==> config.mk <==
export PLATFORM = asap7
export DESIGN_NAME = spi_flash_master_flat
export DESIGN_NICKNAME = d
export VERILOG_FILES = /design/src/rtl/spi_flash_master_if.sv /design/src/rtl/spi_flash_master.sv /design/src/flat_wrapper.sv
export SDC_FILE = /design/constraint.sdc
export NUM_CORES = 1
export LEC_CHECK = 0
export ABC_AREA = 1
export ABC_CLOCK_PERIOD_IN_PS = 430
export BUFFER_PORTS_ARGS = -buffer_cell BUFx2_ASAP7_75t_R
export CORE_AREA = 2 2 13.8 14
export CORNER = BC
export DETAILED_ROUTE_END_ITERATION = 10
export DIE_AREA = 0 0 15.8 16
export PLACE_DENSITY_LB_ADDON = 0.3
export RECOVER_POWER = 100
export SLEW_MARGIN = 20
export SYNTH_ARGS = -nofsm -noshare
export SYNTH_HDL_FRONTEND = slang
export SYNTH_SLANG_ARGS = --single-unit
==> constraint.sdc <==
# times in ps, capacitances in fF
create_clock -name clk -period 430 [get_ports clk]
set_input_delay 86 -clock clk [delete_from_list [all_inputs] [get_ports clk]]
set_output_delay 86 -clock clk [all_outputs]
set_load 3 [all_outputs]
==> src/rtl/spi_flash_master_if.sv <==
// Command, write-data and read-data handshake between host logic and spi_flash_master.
// The host drives the master modport; the SPI engine takes the slave modport.
interface spi_flash_master_if;
    logic        cmd_valid;
    logic        cmd_ready;
    logic [7:0]  cmd_opcode;
    logic        cmd_has_addr;
    logic [23:0] cmd_addr;
    logic        cmd_dummy;
    logic        cmd_write;
    logic [15:0] cmd_len;
    logic [7:0]  tx_data;
    logic        tx_valid;
    logic        tx_ready;
    logic [7:0]  rx_data;
    logic        rx_strobe;
    logic        done;
    logic        busy;

    modport master (
        output cmd_valid, cmd_opcode, cmd_has_addr, cmd_addr, cmd_dummy, cmd_write, cmd_len,
               tx_data, tx_valid,
        input  cmd_ready, tx_ready, rx_data, rx_strobe, done, busy
    );

    modport slave (
        input  cmd_valid, cmd_opcode, cmd_has_addr, cmd_addr, cmd_dummy, cmd_write, cmd_len,
               tx_data, tx_valid,
        output cmd_ready, tx_ready, rx_data, rx_strobe, done, busy
    );
endinterface

==> src/rtl/spi_flash_master.sv <==
// SPI mode-0 initiator for JEDEC serial-flash commands: opcode, optional 24-bit address,
// optional dummy byte, then 0..65535 data bytes in or out; one command per handshake.
module spi_flash_master #(
    parameter int unsigned CLK_DIV        = 2,
    parameter int unsigned CS_IDLE_CYCLES = 8
) (
    input  logic              clk,
    input  logic              reset,
    spi_flash_master_if.slave bus,
    output logic              spi_cs,
    output logic              spi_sck,
    output logic              spi_mosi,
    input  logic              spi_miso
);
    localparam int unsigned DIV_W = (CLK_DIV > 1) ? $clog2(CLK_DIV) : 1;
    localparam int unsigned GAP_W = (CS_IDLE_CYCLES > 1) ? $clog2(CS_IDLE_CYCLES) : 1;
    localparam logic [DIV_W-1:0] DIV_LAST = DIV_W'(CLK_DIV - 1);
    localparam logic [GAP_W-1:0] GAP_LAST = GAP_W'(CS_IDLE_CYCLES - 1);

    typedef enum logic [3:0] {
        StIdle, StSetup, StOpcode, StAddr, StDummy, StData, StTxWait, StHold, StGap
    } state_e;

    state_e           state_q, state_d, next_st;
    logic [DIV_W-1:0] div_q, div_d;
    logic [GAP_W-1:0] gap_q, gap_d;
    logic [2:0]       bit_q, bit_d;
    logic             cs_q, cs_d, sck_q, sck_d, mosi_q, mosi_d;
    logic [7:0]       tx_sr_q, tx_sr_d, rx_sr_q, rx_sr_d, rx_data_q, rx_data_d;
    logic             rx_strobe_q, rx_strobe_d, done_q, done_d;
    logic [23:0]      addr_q, addr_d;
    logic             has_addr_q, has_addr_d, dummy_q, dummy_d, write_q, write_d;
    logic [15:0]      len_q, len_d;
    logic [1:0]       addr_idx_q, addr_idx_d;
    logic             ready_en_q, miso_s1_q, miso_s2_q;
    logic             div_end, byte_end, tx_take;

    assign div_end = (div_q == DIV_LAST);

    always_ff @(posedge clk or posedge reset) begin
        if (reset) begin
            state_q     <= StIdle;
            div_q       <= '0;
            gap_q       <= '0;
            bit_q       <= 3'd0;
            cs_q        <= 1'b1;
            sck_q       <= 1'b0;
            mosi_q      <= 1'b0;
            tx_sr_q     <= 8'h00;
            rx_sr_q     <= 8'h00;
            rx_data_q   <= 8'h00;
            rx_strobe_q <= 1'b0;
            done_q      <= 1'b0;
            addr_q      <= 24'h0;
            has_addr_q  <= 1'b0;
            dummy_q     <= 1'b0;
            write_q     <= 1'b0;
            len_q       <= 16'h0;
            addr_idx_q  <= 2'd0;
            ready_en_q  <= 1'b0;
            miso_s1_q   <= 1'b0;
            miso_s2_q   <= 1'b0;
        end else begin
            state_q     <= state_d;
            div_q       <= div_d;
            gap_q       <= gap_d;
            bit_q       <= bit_d;
            cs_q        <= cs_d;
            sck_q       <= sck_d;
            mosi_q      <= mosi_d;
            tx_sr_q     <= tx_sr_d;
            rx_sr_q     <= rx_sr_d;
            rx_data_q   <= rx_data_d;
            rx_strobe_q <= rx_strobe_d;
            done_q      <= done_d;
            addr_q      <= addr_d;
            has_addr_q  <= has_addr_d;
            dummy_q     <= dummy_d;
            write_q     <= write_d;
            len_q       <= len_d;
            addr_idx_q  <= addr_idx_d;
            ready_en_q  <= 1'b1;
            miso_s1_q   <= spi_miso;
            miso_s2_q   <= miso_s1_q;
        end
    end

    always_comb begin
        state_d     = state_q;
        next_st     = StHold;
        div_d       = div_q;
        gap_d       = gap_q;
        bit_d       = bit_q;
        cs_d        = cs_q;
        sck_d       = sck_q;
        mosi_d      = mosi_q;
        tx_sr_d     = tx_sr_q;
        rx_sr_d     = rx_sr_q;
        rx_data_d   = rx_data_q;
        rx_strobe_d = 1'b0;
        done_d      = 1'b0;
        addr_d      = addr_q;
        has_addr_d  = has_addr_q;
        dummy_d     = dummy_q;
        write_d     = write_q;
        len_d       = len_q;
        addr_idx_d  = addr_idx_q;
        byte_end    = 1'b0;
        tx_take     = 1'b0;

        unique case (state_q)
            StIdle: begin
                if (ready_en_q && bus.cmd_valid) begin
                    state_d    = StSetup;
                    cs_d       = 1'b0;
                    div_d      = '0;
                    tx_sr_d    = bus.cmd_opcode;
                    addr_d     = bus.cmd_addr;
                    has_addr_d = bus.cmd_has_addr;
                    dummy_d    = bus.cmd_dummy;
                    write_d    = bus.cmd_write;
                    len_d      = bus.cmd_len;
                end
            end
            StSetup: begin
                if (div_end) begin
                    state_d = StOpcode;
                    div_d   = '0;
                    bit_d   = 3'd0;
                    mosi_d  = tx_sr_q[7];
                end else begin
                    div_d = div_q + DIV_W'(1);
                end
            end
            StOpcode, StAddr, StDummy, StData: begin
                if (!div_end) begin
                    div_d = div_q + DIV_W'(1);
                end else if (!sck_q) begin
                    div_d   = '0;
                    sck_d   = 1'b1;
                    rx_sr_d = {rx_sr_q[6:0], miso_s2_q};
                    if (state_q == StData && !write_q && bit_q == 3'd7) begin
                        rx_data_d   = {rx_sr_q[6:0], miso_s2_q};
                        rx_strobe_d = 1'b1;
                    end
                end else begin
                    div_d = '0;
                    sck_d = 1'b0;
                    if (bit_q != 3'd7) begin
                        bit_d   = bit_q + 3'd1;
                        tx_sr_d = {tx_sr_q[6:0], 1'b0};
                        mosi_d  = tx_sr_q[6];
                    end else begin
                        bit_d    = 3'd0;
                        byte_end = 1'b1;
                    end
                end
            end
            StTxWait: begin
                // SCK stays low and CS stays asserted until the host supplies the byte
                if (bus.tx_valid) begin
                    tx_take = 1'b1;
                    tx_sr_d = bus.tx_data;
                    mosi_d  = bus.tx_data[7];
                    div_d   = '0;
                    state_d = StData;
                end
            end
            StHold: begin
                if (div_end) begin
                    div_d   = '0;
                    cs_d    = 1'b1;
                    done_d  = 1'b1;
                    gap_d   = '0;
                    state_d = StGap;
                end else begin
                    div_d = div_q + DIV_W'(1);
                end
            end
            StGap: begin
                if (gap_q == GAP_LAST) state_d = StIdle;
                else                   gap_d   = gap_q + GAP_W'(1);
            end
            default: state_d = StIdle;
        endcase

        // Pick the next byte once the 8th falling SCK edge of the current one is issued
        if (byte_end) begin
            if (state_q == StOpcode && has_addr_q) begin
                next_st    = StAddr;
                addr_idx_d = 2'd2;
            end else if (state_q == StAddr && addr_idx_q != 2'd0) begin
                next_st    = StAddr;
                addr_idx_d = addr_idx_q - 2'd1;
            end else if (state_q == StData) begin
                len_d = len_q - 16'd1;
                if (len_q != 16'd1) next_st = StData;
            end else if (state_q != StDummy && dummy_q) begin
                next_st = StDummy;
            end else if (len_q != 16'd0) begin
                next_st = StData;
            end
            state_d = next_st;
            tx_sr_d = 8'h00;
            if (next_st == StAddr) begin
                case (addr_idx_d)
                    2'd2:    tx_sr_d = addr_q[23:16];
                    2'd1:    tx_sr_d = addr_q[15:8];
                    default: tx_sr_d = addr_q[7:0];
                endcase
            end else if (next_st == StData && write_q) begin
                if (bus.tx_valid) begin
                    tx_take = 1'b1;
                    tx_sr_d = bus.tx_data;
                end else begin
                    state_d = StTxWait;
                end
            end
            mosi_d = tx_sr_d[7];
        end
    end

    assign bus.cmd_ready = (state_q == StIdle) && ready_en_q;
    assign bus.busy      = (state_q != StIdle);
    assign bus.tx_ready  = tx_take;
    assign bus.rx_data   = rx_data_q;
    assign bus.rx_strobe = rx_strobe_q;
    assign bus.done      = done_q;
    assign spi_cs        = cs_q;
    assign spi_sck       = sck_q;
    assign spi_mosi      = mosi_q;
endmodule

==> src/flat_wrapper.sv <==
// flat-port wrapper written by rule: the top's interface ports become plain ports
module spi_flash_master_flat 
#(
    parameter int unsigned CLK_DIV        = 2,
    parameter int unsigned CS_IDLE_CYCLES = 8
)
  (clk, reset, spi_cs, spi_sck, spi_mosi, spi_miso, bus_cmd_valid, bus_cmd_opcode, bus_cmd_has_addr, bus_cmd_addr, bus_cmd_dummy, bus_cmd_write, bus_cmd_len, bus_tx_data, bus_tx_valid, bus_cmd_ready, bus_tx_ready, bus_rx_data, bus_rx_strobe, bus_done, bus_busy);
  spi_flash_master_if bus_i ();
  input  logic clk;
  input  logic reset;
  output logic spi_cs;
  output logic spi_sck;
  output logic spi_mosi;
  input  logic spi_miso;
  input wire logic [$bits(bus_i.cmd_valid)-1:0] bus_cmd_valid;
  input wire logic [$bits(bus_i.cmd_opcode)-1:0] bus_cmd_opcode;
  input wire logic [$bits(bus_i.cmd_has_addr)-1:0] bus_cmd_has_addr;
  input wire logic [$bits(bus_i.cmd_addr)-1:0] bus_cmd_addr;
  input wire logic [$bits(bus_i.cmd_dummy)-1:0] bus_cmd_dummy;
  input wire logic [$bits(bus_i.cmd_write)-1:0] bus_cmd_write;
  input wire logic [$bits(bus_i.cmd_len)-1:0] bus_cmd_len;
  input wire logic [$bits(bus_i.tx_data)-1:0] bus_tx_data;
  input wire logic [$bits(bus_i.tx_valid)-1:0] bus_tx_valid;
  output wire logic [$bits(bus_i.cmd_ready)-1:0] bus_cmd_ready;
  output wire logic [$bits(bus_i.tx_ready)-1:0] bus_tx_ready;
  output wire logic [$bits(bus_i.rx_data)-1:0] bus_rx_data;
  output wire logic [$bits(bus_i.rx_strobe)-1:0] bus_rx_strobe;
  output wire logic [$bits(bus_i.done)-1:0] bus_done;
  output wire logic [$bits(bus_i.busy)-1:0] bus_busy;
  assign bus_i.cmd_valid = bus_cmd_valid;
  assign bus_i.cmd_opcode = bus_cmd_opcode;
  assign bus_i.cmd_has_addr = bus_cmd_has_addr;
  assign bus_i.cmd_addr = bus_cmd_addr;
  assign bus_i.cmd_dummy = bus_cmd_dummy;
  assign bus_i.cmd_write = bus_cmd_write;
  assign bus_i.cmd_len = bus_cmd_len;
  assign bus_i.tx_data = bus_tx_data;
  assign bus_i.tx_valid = bus_tx_valid;
  assign bus_cmd_ready = bus_i.cmd_ready;
  assign bus_tx_ready = bus_i.tx_ready;
  assign bus_rx_data = bus_i.rx_data;
  assign bus_rx_strobe = bus_i.rx_strobe;
  assign bus_done = bus_i.done;
  assign bus_busy = bus_i.busy;
  spi_flash_master #(.CLK_DIV(CLK_DIV), .CS_IDLE_CYCLES(CS_IDLE_CYCLES)) u_core (.clk(clk), .reset(reset), .bus(bus_i), .spi_cs(spi_cs), .spi_sck(spi_sck), .spi_mosi(spi_mosi), .spi_miso(spi_miso));
endmodule
Yosys cells after proc, flatten, opt, wreduce, memory -nomap -nowiden
Index checks and enable logic that the tools add are counted.
{"block": "word_totals", "ram_bits": 0, "rom_bits": 0, "input_bits": 64, "latchBits": 0, "register_bits": 87, "n_memories": 0, "word_cells": 166}
{"block": "op_classes", "n_mul": 0, "n_bitwise": 1, "eq_ne": 33, "n_shift": 0, "reduce_logical": 32, "muxes": 74, "addsub": 5, "order_cmp": 0, "div_mod_pow": 0}
{"op": "16-bit 2-to-1 mux", "count": 6}
{"op": "8-bit 2-to-1 mux", "count": 9}
{"op": "4-bit 2-to-1 mux", "count": 14}
{"op": "1-bit 2-to-1 mux", "count": 27}
{"op": "4-bit case mux with 6 select lines", "count": 1}
{"op": "8-bit case mux with 3 select lines", "count": 1}
{"op": "3-bit by 1-bit inequality test with 1-bit output, second input constant", "count": 7}
{"op": "4-bit by 3-bit equality test with 1-bit output, second input constant", "count": 5}
{"op": "6-bit AND reduction", "count": 3}
{"op": "16-bit by 1-bit inequality test with 1-bit output, second input constant", "count": 1}
{"op": "8-bit case mux with 2 select lines", "count": 1}
{"op": "16-bit nonzero test", "count": 1}
{"op": "16-bit by 1-bit subtractor with 16-bit output, second input constant", "count": 1}
{"op": "3-bit 2-to-1 mux", "count": 5}
{"op": "4-bit by 2-bit equality test with 1-bit output, second input constant", "count": 3}
{"op": "2-bit by 1-bit inequality test with 1-bit output, second input constant", "count": 6}
{"op": "3-bit case mux with 2 select lines", "count": 2}
{"op": "3-bit AND reduction", "count": 4}
{"op": "4-bit nonzero test", "count": 3}
{"op": "2-bit 2-to-1 mux", "count": 5}
{"op": "1-bit logical AND", "count": 8}
{"op": "4-bit AND reduction", "count": 2}
{"op": "2-bit nonzero test", "count": 4}
{"op": "3-bit by 1-bit adder with 3-bit output, second input constant", "count": 2}
{"op": "20 further kinds", "count": 24}

Longest topological paths before layout
Gate-level depths: netlist (run 1).
{"block": "logic_depth", "ltp_word": 12, "depth_mapped": 14}

Least setup slack after synthesis (run 1)
Ideal clock, no wire load.
{"block": "synth_path", "path_type": "reg-to-output", "start": "register u_core.state_q[3]", "end": "output port bus_tx_ready", "required_ps": 344.0, "path_buffers": 0, "t_arrival_ps": 235.4, "path_stages_with_launch": 10, "slack_ps": 108.6, "path_cell_list": "DFFASRHQNx1 NAND2x2 NOR2x2 NOR2x2 INVx1 NAND3x2 INVx2 NAND2x1 NOR2x2 AO21x1"}
{"block": "synth_between", "elab_chain_len": 12, "word_cells_on_any_way": 24, "classes_between": "8 x eq/ne; 11 x mux; 5 x reduce/logical"}
{"item": "start, declared", "line": "spi_flash_master.sv:24", "rtl": "state_e state_q, state_d, next_st;"}
{"item": "start signal, assigned", "line": "spi_flash_master.sv:42", "rtl": "state_q <= StIdle;"}
{"item": "start signal, assigned", "line": "spi_flash_master.sv:64", "rtl": "state_q <= state_d;"}
{"item": "4-bit by 3-bit inequality test with 1-bit output", "line": "spi_flash_master.sv:198", "rtl": "end else if (state_q != StDummy && dummy_q) begin"}
{"item": "1-bit logical AND", "line": "spi_flash_master.sv:198"}
{"item": "4-bit 2-to-1 mux", "line": "spi_flash_master.sv:198"}
{"item": "4-bit 2-to-1 mux", "line": "spi_flash_master.sv:195", "rtl": "end else if (state_q == StData) begin"}
{"item": "4-bit 2-to-1 mux", "line": "spi_flash_master.sv:192", "rtl": "end else if (state_q == StAddr && addr_idx_q != 2'd0) begin"}
{"item": "4-bit 2-to-1 mux", "line": "spi_flash_master.sv:189", "rtl": "if (state_q == StOpcode && has_addr_q) begin"}
{"item": "4-bit 2-to-1 mux", "line": "spi_flash_master.sv:188", "rtl": "if (byte_end) begin"}
{"item": "4-bit by 3-bit equality test with 1-bit output", "line": "spi_flash_master.sv:211", "rtl": "end else if (next_st == StData && write_q) begin"}
{"item": "1-bit logical AND", "line": "spi_flash_master.sv:211"}
{"item": "1-bit 2-to-1 mux", "line": "spi_flash_master.sv:211"}
{"item": "1-bit 2-to-1 mux", "line": "spi_flash_master.sv:205", "rtl": "if (next_st == StAddr) begin"}
{"item": "1-bit 2-to-1 mux *", "line": "spi_flash_master.sv:188"}
{"item": "end, declared", "line": "flat_wrapper.sv:25", "rtl": "output wire logic [$bits(bus_i.tx_ready)-1:0] bus_tx_ready;"}
Mark *: on every way between the ends. The rest lies on a longest branch, timed or not. The select of a mux whose other input is x is not followed.

Final worst setup path (run 1)
Ends and elaborated chain as after synthesis.

==> results_dict.tcl, run 1 <==
set metrics [dict create \
    worstSetupPathType "reg2out" \
    clk_path_buf_depth 2 \
    clk_latency_ps 49 \
    cts_hold_buf 0 \
    die-area_sq_um 252.8 \
    synth_cells 589 \
    async_flop_share 1.000 \
    viasPerCell 6.795 \
    synth.avg_cell_area_sq_um 0.1363 \
    fmax_mhz 2448 \
    fp.dieH_microns 16 \
    grt_usage 0.07876 \
    cts-resized-gates 0 \
    grt_start_max_net_pins 48 \
    synth_top_area_cell "DFFASRHQNx1" \
    placedCellCount 825 \
    critPathRequiredTime_ps 344 \
    drive_gt1_frac 0.2135 \
    overflow 0 \
    synth.area.top_cells "DFFASRHQNx1 41%, NOR2x1 8.6%, AO21x1 7.8%" \
    hpwl_mm 1.268 \
    first_pass_iters 4 \
    cts_setup_buffers 0 \
    clk_pin_slew_ps 19 \
    antennaDiodeCount 0 \
    synth_area_sq_um 80.31 \
    finalNetCount 814 \
    die_x_microns 15.80 \
    drtIter0Drc 149 \
    wl_mm 1.627 \
    port_buffers 79 \
    num_rows 43 \
    nFillCells 724 \
    hold_viol_final 0 \
    vias 5708 \
    synthTopCellsByCount "87 x DFFASRHQNx1, 79 x NOR2x1, 72 x AO21x1" \
    ir_drop_mv 6.372 \
    crit_path_max_incr_delay_ps 61 \
    final_max_slew_viol_count 0 \
    synth.most_common_cell "DFFASRHQNx1" \
    tns_ps 0 \
    synth_flop_cell "DFFASRHQNx1" \
    synth_cell_types 35 \
    cp-end-kind "output port" \
    cellPowerDensity_mw_per_mm2 18730 \
    startpoint_type "register" \
    syn2layout_area_growth_pct 14.52 \
    finClkSkew_ps 3.690 \
    min_path_type "reg2reg" \
    ys_warn_count 1 \
    cap_violations 0 \
    max_slew_margin 0.05876 \
    outcome "completed" \
    crit_path_top_delay_cell "DFFASRHQNx1" \
    synth_seq_cells 87 \
    final.period_utilization 0.9501 \
    rsz0062_at_grt "false" \
    place_congestion 0.5733 \
    cts_tree "done" \
    antenna_left 0 \
    htreeDepth 3 \
    setup-violations-final 0 \
    tightestPinTransition_ps 301.2 \
    grt_pass1_vias 5370 \
    numCtsBuffers 9 \
    cp_cell_sequence "NAND2x1 -> NOR3x1 -> NOR2x1 -> AOI21x1 -> NAND3x1 -> NOR2x2 -> AO21x1 -> BUFx2" \
    p_leak_nw 44.65 \
    ys_seq_area_frac 0.4107 \
    cts.sink_count 87 \
    root_buffer "BUFx4" \
    final_cells 840 \
    finalCriticalPeriod_ps 408.6 \
    drt-wirelength-per-cell_microns 1.937 \
    core-area_sq_um 136.0 \
    yosysTopAreaCellShare 0.4107 \
    arrival_ps 323 \
    start_util 0.5903 \
    critical_path_peak_fanout 8 \
    io_pins 80 \
    drc_errors 0 \
    grt_pass1_wl_mm 2.606 \
]
metrics by stage:
| stage | instance area [sq um] | power [W] | setup slack, ps | hold WS [ps] | util |
|---|---|---|---|---|---|
| 4_1_cts | 92.41 | 0.001729 | 23.79 | 31.93 | 0.6792 |
| 5_1_grt | 91.97 | 0.001782 | 8.604 | 31.63 | 0.6760 |
| 2_1_floorplan | 84.11 | 0.001449 | 108.6 | 30.83 | - |
| 3_3_place_gp | 90.72 | 0.001524 | 85.48 | 31.53 | 0.6668 |
| 6_report | 91.97 | 0.001722 | 21.44 | 31.76 | 0.6760 |
| 3_5_place_dp | 90.72 | 0.001542 | 79.30 | 31.73 | 0.6668 |
layout make-up:
type | instances | area (sq um) | area share
multi-input combinational | 407 | 41.51 | 0.4513
sequential | 87 | 32.98 | 0.3586
timing repair buffer | 83 | 6.051 | 0.06579
tie | 88 | 3.849 | 0.04185
inverter | 74 | 3.383 | 0.03678
tap | 86 | 2.508 | 0.02727
clock buffer | 13 | 1.516 | 0.01649
clock inverter | 2 | 0.1750 | 0.001902
registers in the layout (all words and copies together) (netlist names):
register,cells
u_core.addr_q,24
u_core.len_q,16
u_core.bus.rx_data,8
u_core.tx_sr_q,8
u_core.rx_sr_q,7
u_core.state_q,4
u_core.bit_q,3
u_core.gap_q,3
u_core.addr_idx_q,2
u_core.bus.done,1
u_core.bus.rx_strobe,1
u_core.div_end,1
u_core.dummy_q,1
u_core.has_addr_q,1
u_core.miso_s1_q,1
u_core.miso_s2_q,1
u_core.ready_en_q,1
u_core.spi_cs,1
u_core.spi_mosi,1
u_core.spi_sck,1
u_core.write_q,1
power by group:
| part | total (W) | internal, W | switching, W |
|---|---|---|---|
| Combinational | 0.000937 | 0.000404 | 0.000533 |
| Sequential | 0.000596 | 0.000472 | 0.000124 |
| Clock | 0.000189 | 0.0000870 | 0.000102 |
logic make-up (layout without fill, tap and decap cells):
family,Yosys count,after routing,share of synthesized area
simple gates,254,254,0.3184
compound gates,146,146,0.1881
buf+inv,94,172,0.06826
flops,87,87,0.4107
xor+xnor,7,7,0.01398
other cells,1,88,0.0005447
final timing paths:
path / from / to / slack (ps) / cells past startpoint
worst max-delay path: u_core.state_q[3] / bus_tx_ready / 21 / 8
worst min-delay path: u_core.miso_s1_q / u_core.miso_s2_q / 32 / 1
worst max register to register: u_core.state_q[3] / u_core.len_q[14] / 26 / 11
worst min register to register: u_core.miso_s1_q / u_core.miso_s2_q / 32 / 1
max in group asynchronous: reset / u_core.addr_idx_q[0] / 174 / 3
min in group asynchronous: reset / u_core.bus.rx_data[0] / 105 / 2
worst max-delay path, delay by kind of cell, from the launching register on:
family,cells,cell delay (ps)
AND/OR/NAND/NOR,5,157
flip-flops,1,61
AO/OA/AOI/OAI,2,33
buffers and inverters,1,18
layer usage:
metal  share of wire  track usage  routed length (microns)
M7                 0            0                        0
M5             0.046      0.03137                       75
M3              0.50       0.1567                      809
M6                 0            0                        0
M4              0.11      0.02555                      183
M2              0.34       0.1716                      558
layout by cell type (no fill, tap or decap):
master,count
AO21x1,72
AO221x1,5
INVx5,1
AND3x1,33
INVx3,2
NOR2x1,82
AO22x1,1
NAND2x2,4
OR2x2,1
OAI21x1,24
AND4x1,3
BUFx2,84
AND2x4,1
AO32x1,2
OR4x1,5
NAND3x1,13
OA21x2,11
BUFx4,9
NOR3x1,15
NOR2x2,7
OA22x2,1
INVx1,69
DFFASRHQNx1,87
INVx2,2
NAND3x2,1
AOI21x1,26
AOI211x1,1
TIEHIx1,88
INVx4,2
BUFx8,3
NAND2x1,64
AND2x2,25
XOR2x2,6
XNOR2x2,1
AOI22x1,3
No activity file was read; power rests on OpenSTA's default activity.
==> inputs of run 2 (changes only) <==
--- a/config.mk
+++ b/config.mk
@@ -8,10 +8,11 @@
 export ABC_AREA = 1
 export ABC_CLOCK_PERIOD_IN_PS = 430
 export BUFFER_PORTS_ARGS = -buffer_cell BUFx2_ASAP7_75t_R
-export CORE_AREA = 2 2 13.8 14
+export CORE_AREA = 2 2 14.2 14.4
 export CORNER = BC
 export DETAILED_ROUTE_END_ITERATION = 10
-export DIE_AREA = 0 0 15.8 16
+export DIE_AREA = 0 0 16.2 16.4
+export GPL_ROUTABILITY_DRIVEN = 1
 export PLACE_DENSITY_LB_ADDON = 0.3
 export RECOVER_POWER = 100
 export SLEW_MARGIN = 20
==> results_dict.tcl, run 2 (synthesis gave the netlist of run 1 again) <==
set metrics [dict create \
    outcome "completed" \
    cap_violations 0 \
    antenna_left 0 \
    worstSetupPathType "reg2out" \
    seqCellArea_sq_um 32.98 \
    cp-startpoint "u_core.state_q[3]" \
    fp.dieH_microns 16.40 \
    cts-resized-gates 0 \
    vias 5598 \
    arrival_ps 323 \
    drtIter0Drc 120 \
    crit_end "bus_tx_ready" \
    pwr-share-clk 0.113 \
    nFillCells 838 \
    switching_share 0.4414 \
    rr_worst_depth 11 \
    hpwl_mm 1.257 \
    die_x_microns 16.20 \
    drt-wirelength-per-cell_microns 1.890 \
    cts.sink_count 87 \
    dp_slack_ps 79.92 \
    finClkSkew_ps 4.201 \
    rsz0062_at_grt "false" \
    core-area_sq_um 147.0 \
    tns_ps 0 \
    min_path_type "reg2reg" \
    port_buffers 79 \
    wl_mm 1.595 \
    cts_setup_buffers 0 \
    cts_tree "done" \
    cp-end-kind "output port" \
    drc_errors 0 \
    share_seq_of_total_power 0.345 \
    p_comb_frac 0.542 \
    fmax_mhz 2444 \
    final.period_utilization 0.9516 \
    overflow 0 \
    start_util 0.5464 \
    critPathRequiredTime_ps 344 \
    grt_usage 0.07424 \
    antennaDiodeCount 0 \
    finalCriticalPeriod_ps 409.2 \
    root_buffer "BUFx4" \
    syn2layout_area_growth_pct 14.71 \
    viasPerCell 6.633 \
    startpoint_type "register" \
    final_max_slew_viol_count 0 \
    wl_m4_microns 162 \
    cts_hold_buf 0 \
    grt_start_max_net_pins 45 \
    r2r_setup_slack_ps 24 \
    internal-power_w 0.0009621 \
    r2r_start "u_core.state_q[3]" \
    io_pins 80 \
    clk_path_buf_depth 2 \
    p_leak_nw 44.73 \
    critical_path_peak_fanout 8 \
    finalNetCount 814 \
    mostFrequentLayoutCells "88 x TIEHIx1, 87 x DFFASRHQNx1, 83 x BUFx2, 82 x NOR2x1, 72 x AO21x1" \
    clk_latency_ps 50 \
    total_power_w 0.001722 \
    hold_viol_final 0 \
    first_pass_iters 4 \
    numCtsBuffers 9 \
    place_area_sq_um 90.83 \
    largestRegisters "u_core.addr_q (24), u_core.len_q (16)" \
    final_cell_area_sq_um 92.12 \
    num_rows 45 \
    die-area_sq_um 265.7 \
    ir_drop_mv 5.245 \
    worst_slack_ps 20.80 \
    wl_m2_microns 585 \
    largest_reg_flops 24 \
    htreeDepth 3 \
    multi_input_area_sq_um 41.51 \
    hold_slack_ps 31.63 \
    top_register "u_core.addr_q" \
    final_common_cell "TIEHIx1" \
    grt_pass1_vias 5304 \
    drive_gt1_frac 0.2135 \
    place_congestion 0.6022 \
    power.switching_w 0.0007603 \
    grt_pass1_wl_mm 2.579 \
    max_slew_margin 0.1193 \
    setup-violations-final 0 \
    clk_pin_slew_ps 19 \
    highest-signal-layer "M5" \
    route.m3.wl_microns 774 \
    tightestPinTransition_ps 281.8 \
    timing.rr.end "u_core.len_q[14]" \
    cellPowerDensity_mw_per_mm2 18700 \
]
run 2: cell count changes in the layout (fill, tap and decap cells not counted), sizes merged:
cell  change
BUF       -2
INV       +2
run 2: power by group through the flow:
stage	registers (W)	logic, W	clock network (W)
after floorplan	0.000577	0.000871	0
after detailed placement	0.000604	0.000936	0
after CTS	0.000596	0.000939	0.000197
final	0.000594	0.000934	0.000194
after global routing	0.000602	0.000978	0.000207
after global placement	0.000602	0.000923	0
run 2: metal layers:
| layer | vias up | global-route usage |
|---|---|---|
| M6 | 0 | 0 |
| M4 | 54 | 0.02269 |
| M3 | 330 | 0.1495 |
| M5 | 0 | 0.02696 |
| M2 | 3063 | 0.1629 |
| M1 | 2151 | - |
| M7 | - | 0 |
run 2: final cells by class:
cell class / instances / area share
clock inverter: 4 / 0.003640
inverter: 74 / 0.03672
clock buffer: 11 / 0.01504
sequential: 87 / 0.3580
timing repair buffer: 83 / 0.06569
tie: 88 / 0.04179
multi-input combinational: 407 / 0.4506
tap: 90 / 0.02849
run 2: how the worst min path moves through the flow:
stage	end	slack (ps)	cells after the start	from
2_1_floorplan	u_core.miso_s2_q	31	1	u_core.miso_s1_q
3_3_place_gp	u_core.miso_s2_q	32	1	u_core.miso_s1_q
3_5_place_dp	u_core.miso_s2_q	32	1	u_core.miso_s1_q
4_1_cts	u_core.miso_s2_q	32	1	u_core.miso_s1_q
5_1_grt	u_core.miso_s1_q	31	1	spi_miso
6_report	u_core.miso_s2_q	32	1	u_core.miso_s1_q
run 2: worst max-delay path: stages, from the launching register on:
cell and delay (ps):
DFFASRHQNx1 62, NAND2x1 49, NOR3x1 36, NOR2x1 21
AOI21x1 13, NAND3x1 25, NOR2x2 25, AO21x1 21
BUFx2 18
run 2: metrics by stage:
step                  util  std cells
floorplan                -        676
global route        0.6268        844
global placement    0.6181        829
detailed placement  0.6181        829
finish              0.6268        844
CTS                 0.6298        844
==> inputs of run 3 (changes only) <==
--- a/config.mk
+++ b/config.mk
@@ -8,10 +8,10 @@
 export ABC_AREA = 1
 export ABC_CLOCK_PERIOD_IN_PS = 430
 export BUFFER_PORTS_ARGS = -buffer_cell BUFx2_ASAP7_75t_R
-export CORE_AREA = 2 2 14.2 14.4
+export CORE_AREA = 2 2 18.5 18.7
 export CORNER = BC
 export DETAILED_ROUTE_END_ITERATION = 10
-export DIE_AREA = 0 0 16.2 16.4
+export DIE_AREA = 0 0 20.5 20.7
 export GPL_ROUTABILITY_DRIVEN = 1
 export PLACE_DENSITY_LB_ADDON = 0.3
 export RECOVER_POWER = 100
==> results_dict.tcl, run 3 (synthesis gave the netlist of run 1 again) <==
set metrics [dict create \
    tns_ps 0 \
    outcome "completed" \
    drc_errors 0 \
    grt_start_max_net_pins 45 \
    core-area_sq_um 270.4 \
    finalCriticalPeriod_ps 408.8 \
    finClkSkew_ps 4.019 \
    hold_viol_final 0 \
    dp_slack_ps 79.64 \
    largestRegisters "u_core.addr_q (24), u_core.len_q (16)" \
    wl_m2_microns 709 \
    clk_path_buf_depth 2 \
    clk_latency_ps 51 \
    min_path_type "reg2reg" \
    io_pins 80 \
    num_rows 61 \
    worstSetupPathType "reg2out" \
    port_buffers 79 \
    cts_tree "done" \
    syn2layout_area_growth_pct 16.14 \
    grt_pass1_vias 4930 \
    drt-wirelength-per-cell_microns 1.928 \
    cp-end-kind "output port" \
    place_congestion 0.5372 \
    rsz0062_at_grt "false" \
    min_path_cells 1 \
    vias 5388 \
    die_x_microns 20.50 \
    max_slew_margin 0.08827 \
    grt_usage 0.04865 \
    htreeDepth 3 \
    final.period_utilization 0.9507 \
    drive_gt1_frac 0.2156 \
    r2r_start "u_core.state_q[3]" \
    antenna_left 0 \
    cp-startpoint "u_core.state_q[3]" \
    tightestPinTransition_ps 291.8 \
    top_register "u_core.addr_q" \
    finalNetCount 815 \
    r2r_setup_slack_ps 24 \
    wl_m4_microns 141 \
    cts.sink_count 87 \
    grt_pass1_wl_mm 2.650 \
    final_common_cell "TIEHIx1" \
    root_buffer "BUFx4" \
    first_pass_iters 4 \
    seqCellArea_sq_um 32.98 \
    cts_hold_buf 0 \
    worst_slack_ps 21.19 \
    fmax_mhz 2446 \
    critical_path_peak_fanout 8 \
    multi_input_area_sq_um 41.51 \
    antennaDiodeCount 0 \
    clk_pin_slew_ps 24 \
    die-area_sq_um 424.4 \
    whs_endpoint "u_core.miso_s2_q" \
    arrival_ps 323 \
    startpoint_type "register" \
    timing.rr.end "u_core.len_q[14]" \
    cellPowerDensity_mw_per_mm2 18370 \
    highest-signal-layer "M5" \
    start_util 0.2970 \
    setup-violations-final 0 \
    overflow 0 \
    mostFrequentLayoutCells "88 x TIEHIx1, 87 x DFFASRHQNx1, 85 x BUFx2, 82 x NOR2x1, 72 x AO21x1" \
    ir_drop_mv 4.393 \
    final_max_slew_viol_count 0 \
    cts_setup_buffers 0 \
    route.m3.wl_microns 770 \
    critPathRequiredTime_ps 344 \
    rr_worst_depth 11 \
    min_from "u_core.miso_s1_q" \
    fp.dieH_microns 20.70 \
    cap_violations 0 \
    wl_mm 1.693 \
    placedCellCount 862 \
    viasPerCell 6.137 \
    largest_reg_flops 24 \
    final_cells 878 \
    hpwl_mm 1.314 \
    nFillCells 1388 \
    cts-resized-gates 0 \
    drtIter0Drc 91 \
    p_leak_nw 44.65 \
    numCtsBuffers 9 \
]
run 3: changes by cell type in the layout (fill, tap and decap cells not counted):
cell,delta
BUFx12,-2
BUFx2,+2
INVx3,-2
BUFx8,+1
CKINVDCx5p33,+1
INVx4,+1
INVx5,+1
run 3: layer usage:
layer  vias up  GRT usage
M1        2154          -
M2        2972     0.1145
M3         210    0.08866
M4          52    0.02182
M5           0    0.01460
M6           0          0
M7           -          0
run 3: worst max path at each step:
stage                         to  slack (ps)  depth (start not counted)
floorplan           bus_tx_ready         109                          9
global placement    bus_tx_ready          82                          9
detailed placement  bus_tx_ready          80                          9
CTS                 bus_tx_ready          22                          9
global route        bus_tx_ready           8                         10
finish              bus_tx_ready          21                          8
run 3: worst max-delay path, cell delays in order (launching register included):
cell         delay, ps
DFFASRHQNx1         62
NAND2x1             49
NOR3x1              36
NOR2x1              20
AOI21x1             12
NAND3x1             25
NOR2x2              26
AO21x1              21
BUFx2               17
run 3: final cells by class:
type / instances / share of cell area
clock buffers: 11 / 0.01251
flip-flops and latches: 87 / 0.3536
inverters: 74 / 0.03627
well taps: 122 / 0.03814
multi-input cells: 407 / 0.4451
tie cells: 88 / 0.04127
repair buffers: 84 / 0.06566
clock inverters: 5 / 0.007504
run 3: power by group:
| part | leakage, nW | switching [W] | internal [W] | total, W |
|---|---|---|---|---|
| combinational | 33.5 | 0.000526 | 0.000404 | 0.000930 |
| sequential | 9.84 | 0.000123 | 0.000471 | 0.000594 |
| clock | 1.27 | 0.000117 | 0.0000726 | 0.000190 |
| total | 44.7 | 0.000766 | 0.000948 | 0.00171 |
run 3: per-stage QoR:
stage	hold slack, ps	total power, W	utilization	instance area (sq um)
after floorplan	30.83	0.001449	-	84.11
after global placement	31.48	0.001541	0.3395	91.80
after detailed placement	31.23	0.001545	0.3395	91.80
after CTS	28.81	0.001732	0.3464	93.66
after global routing	28.09	0.001785	0.3450	93.27
final	26.78	0.001713	0.3450	93.27
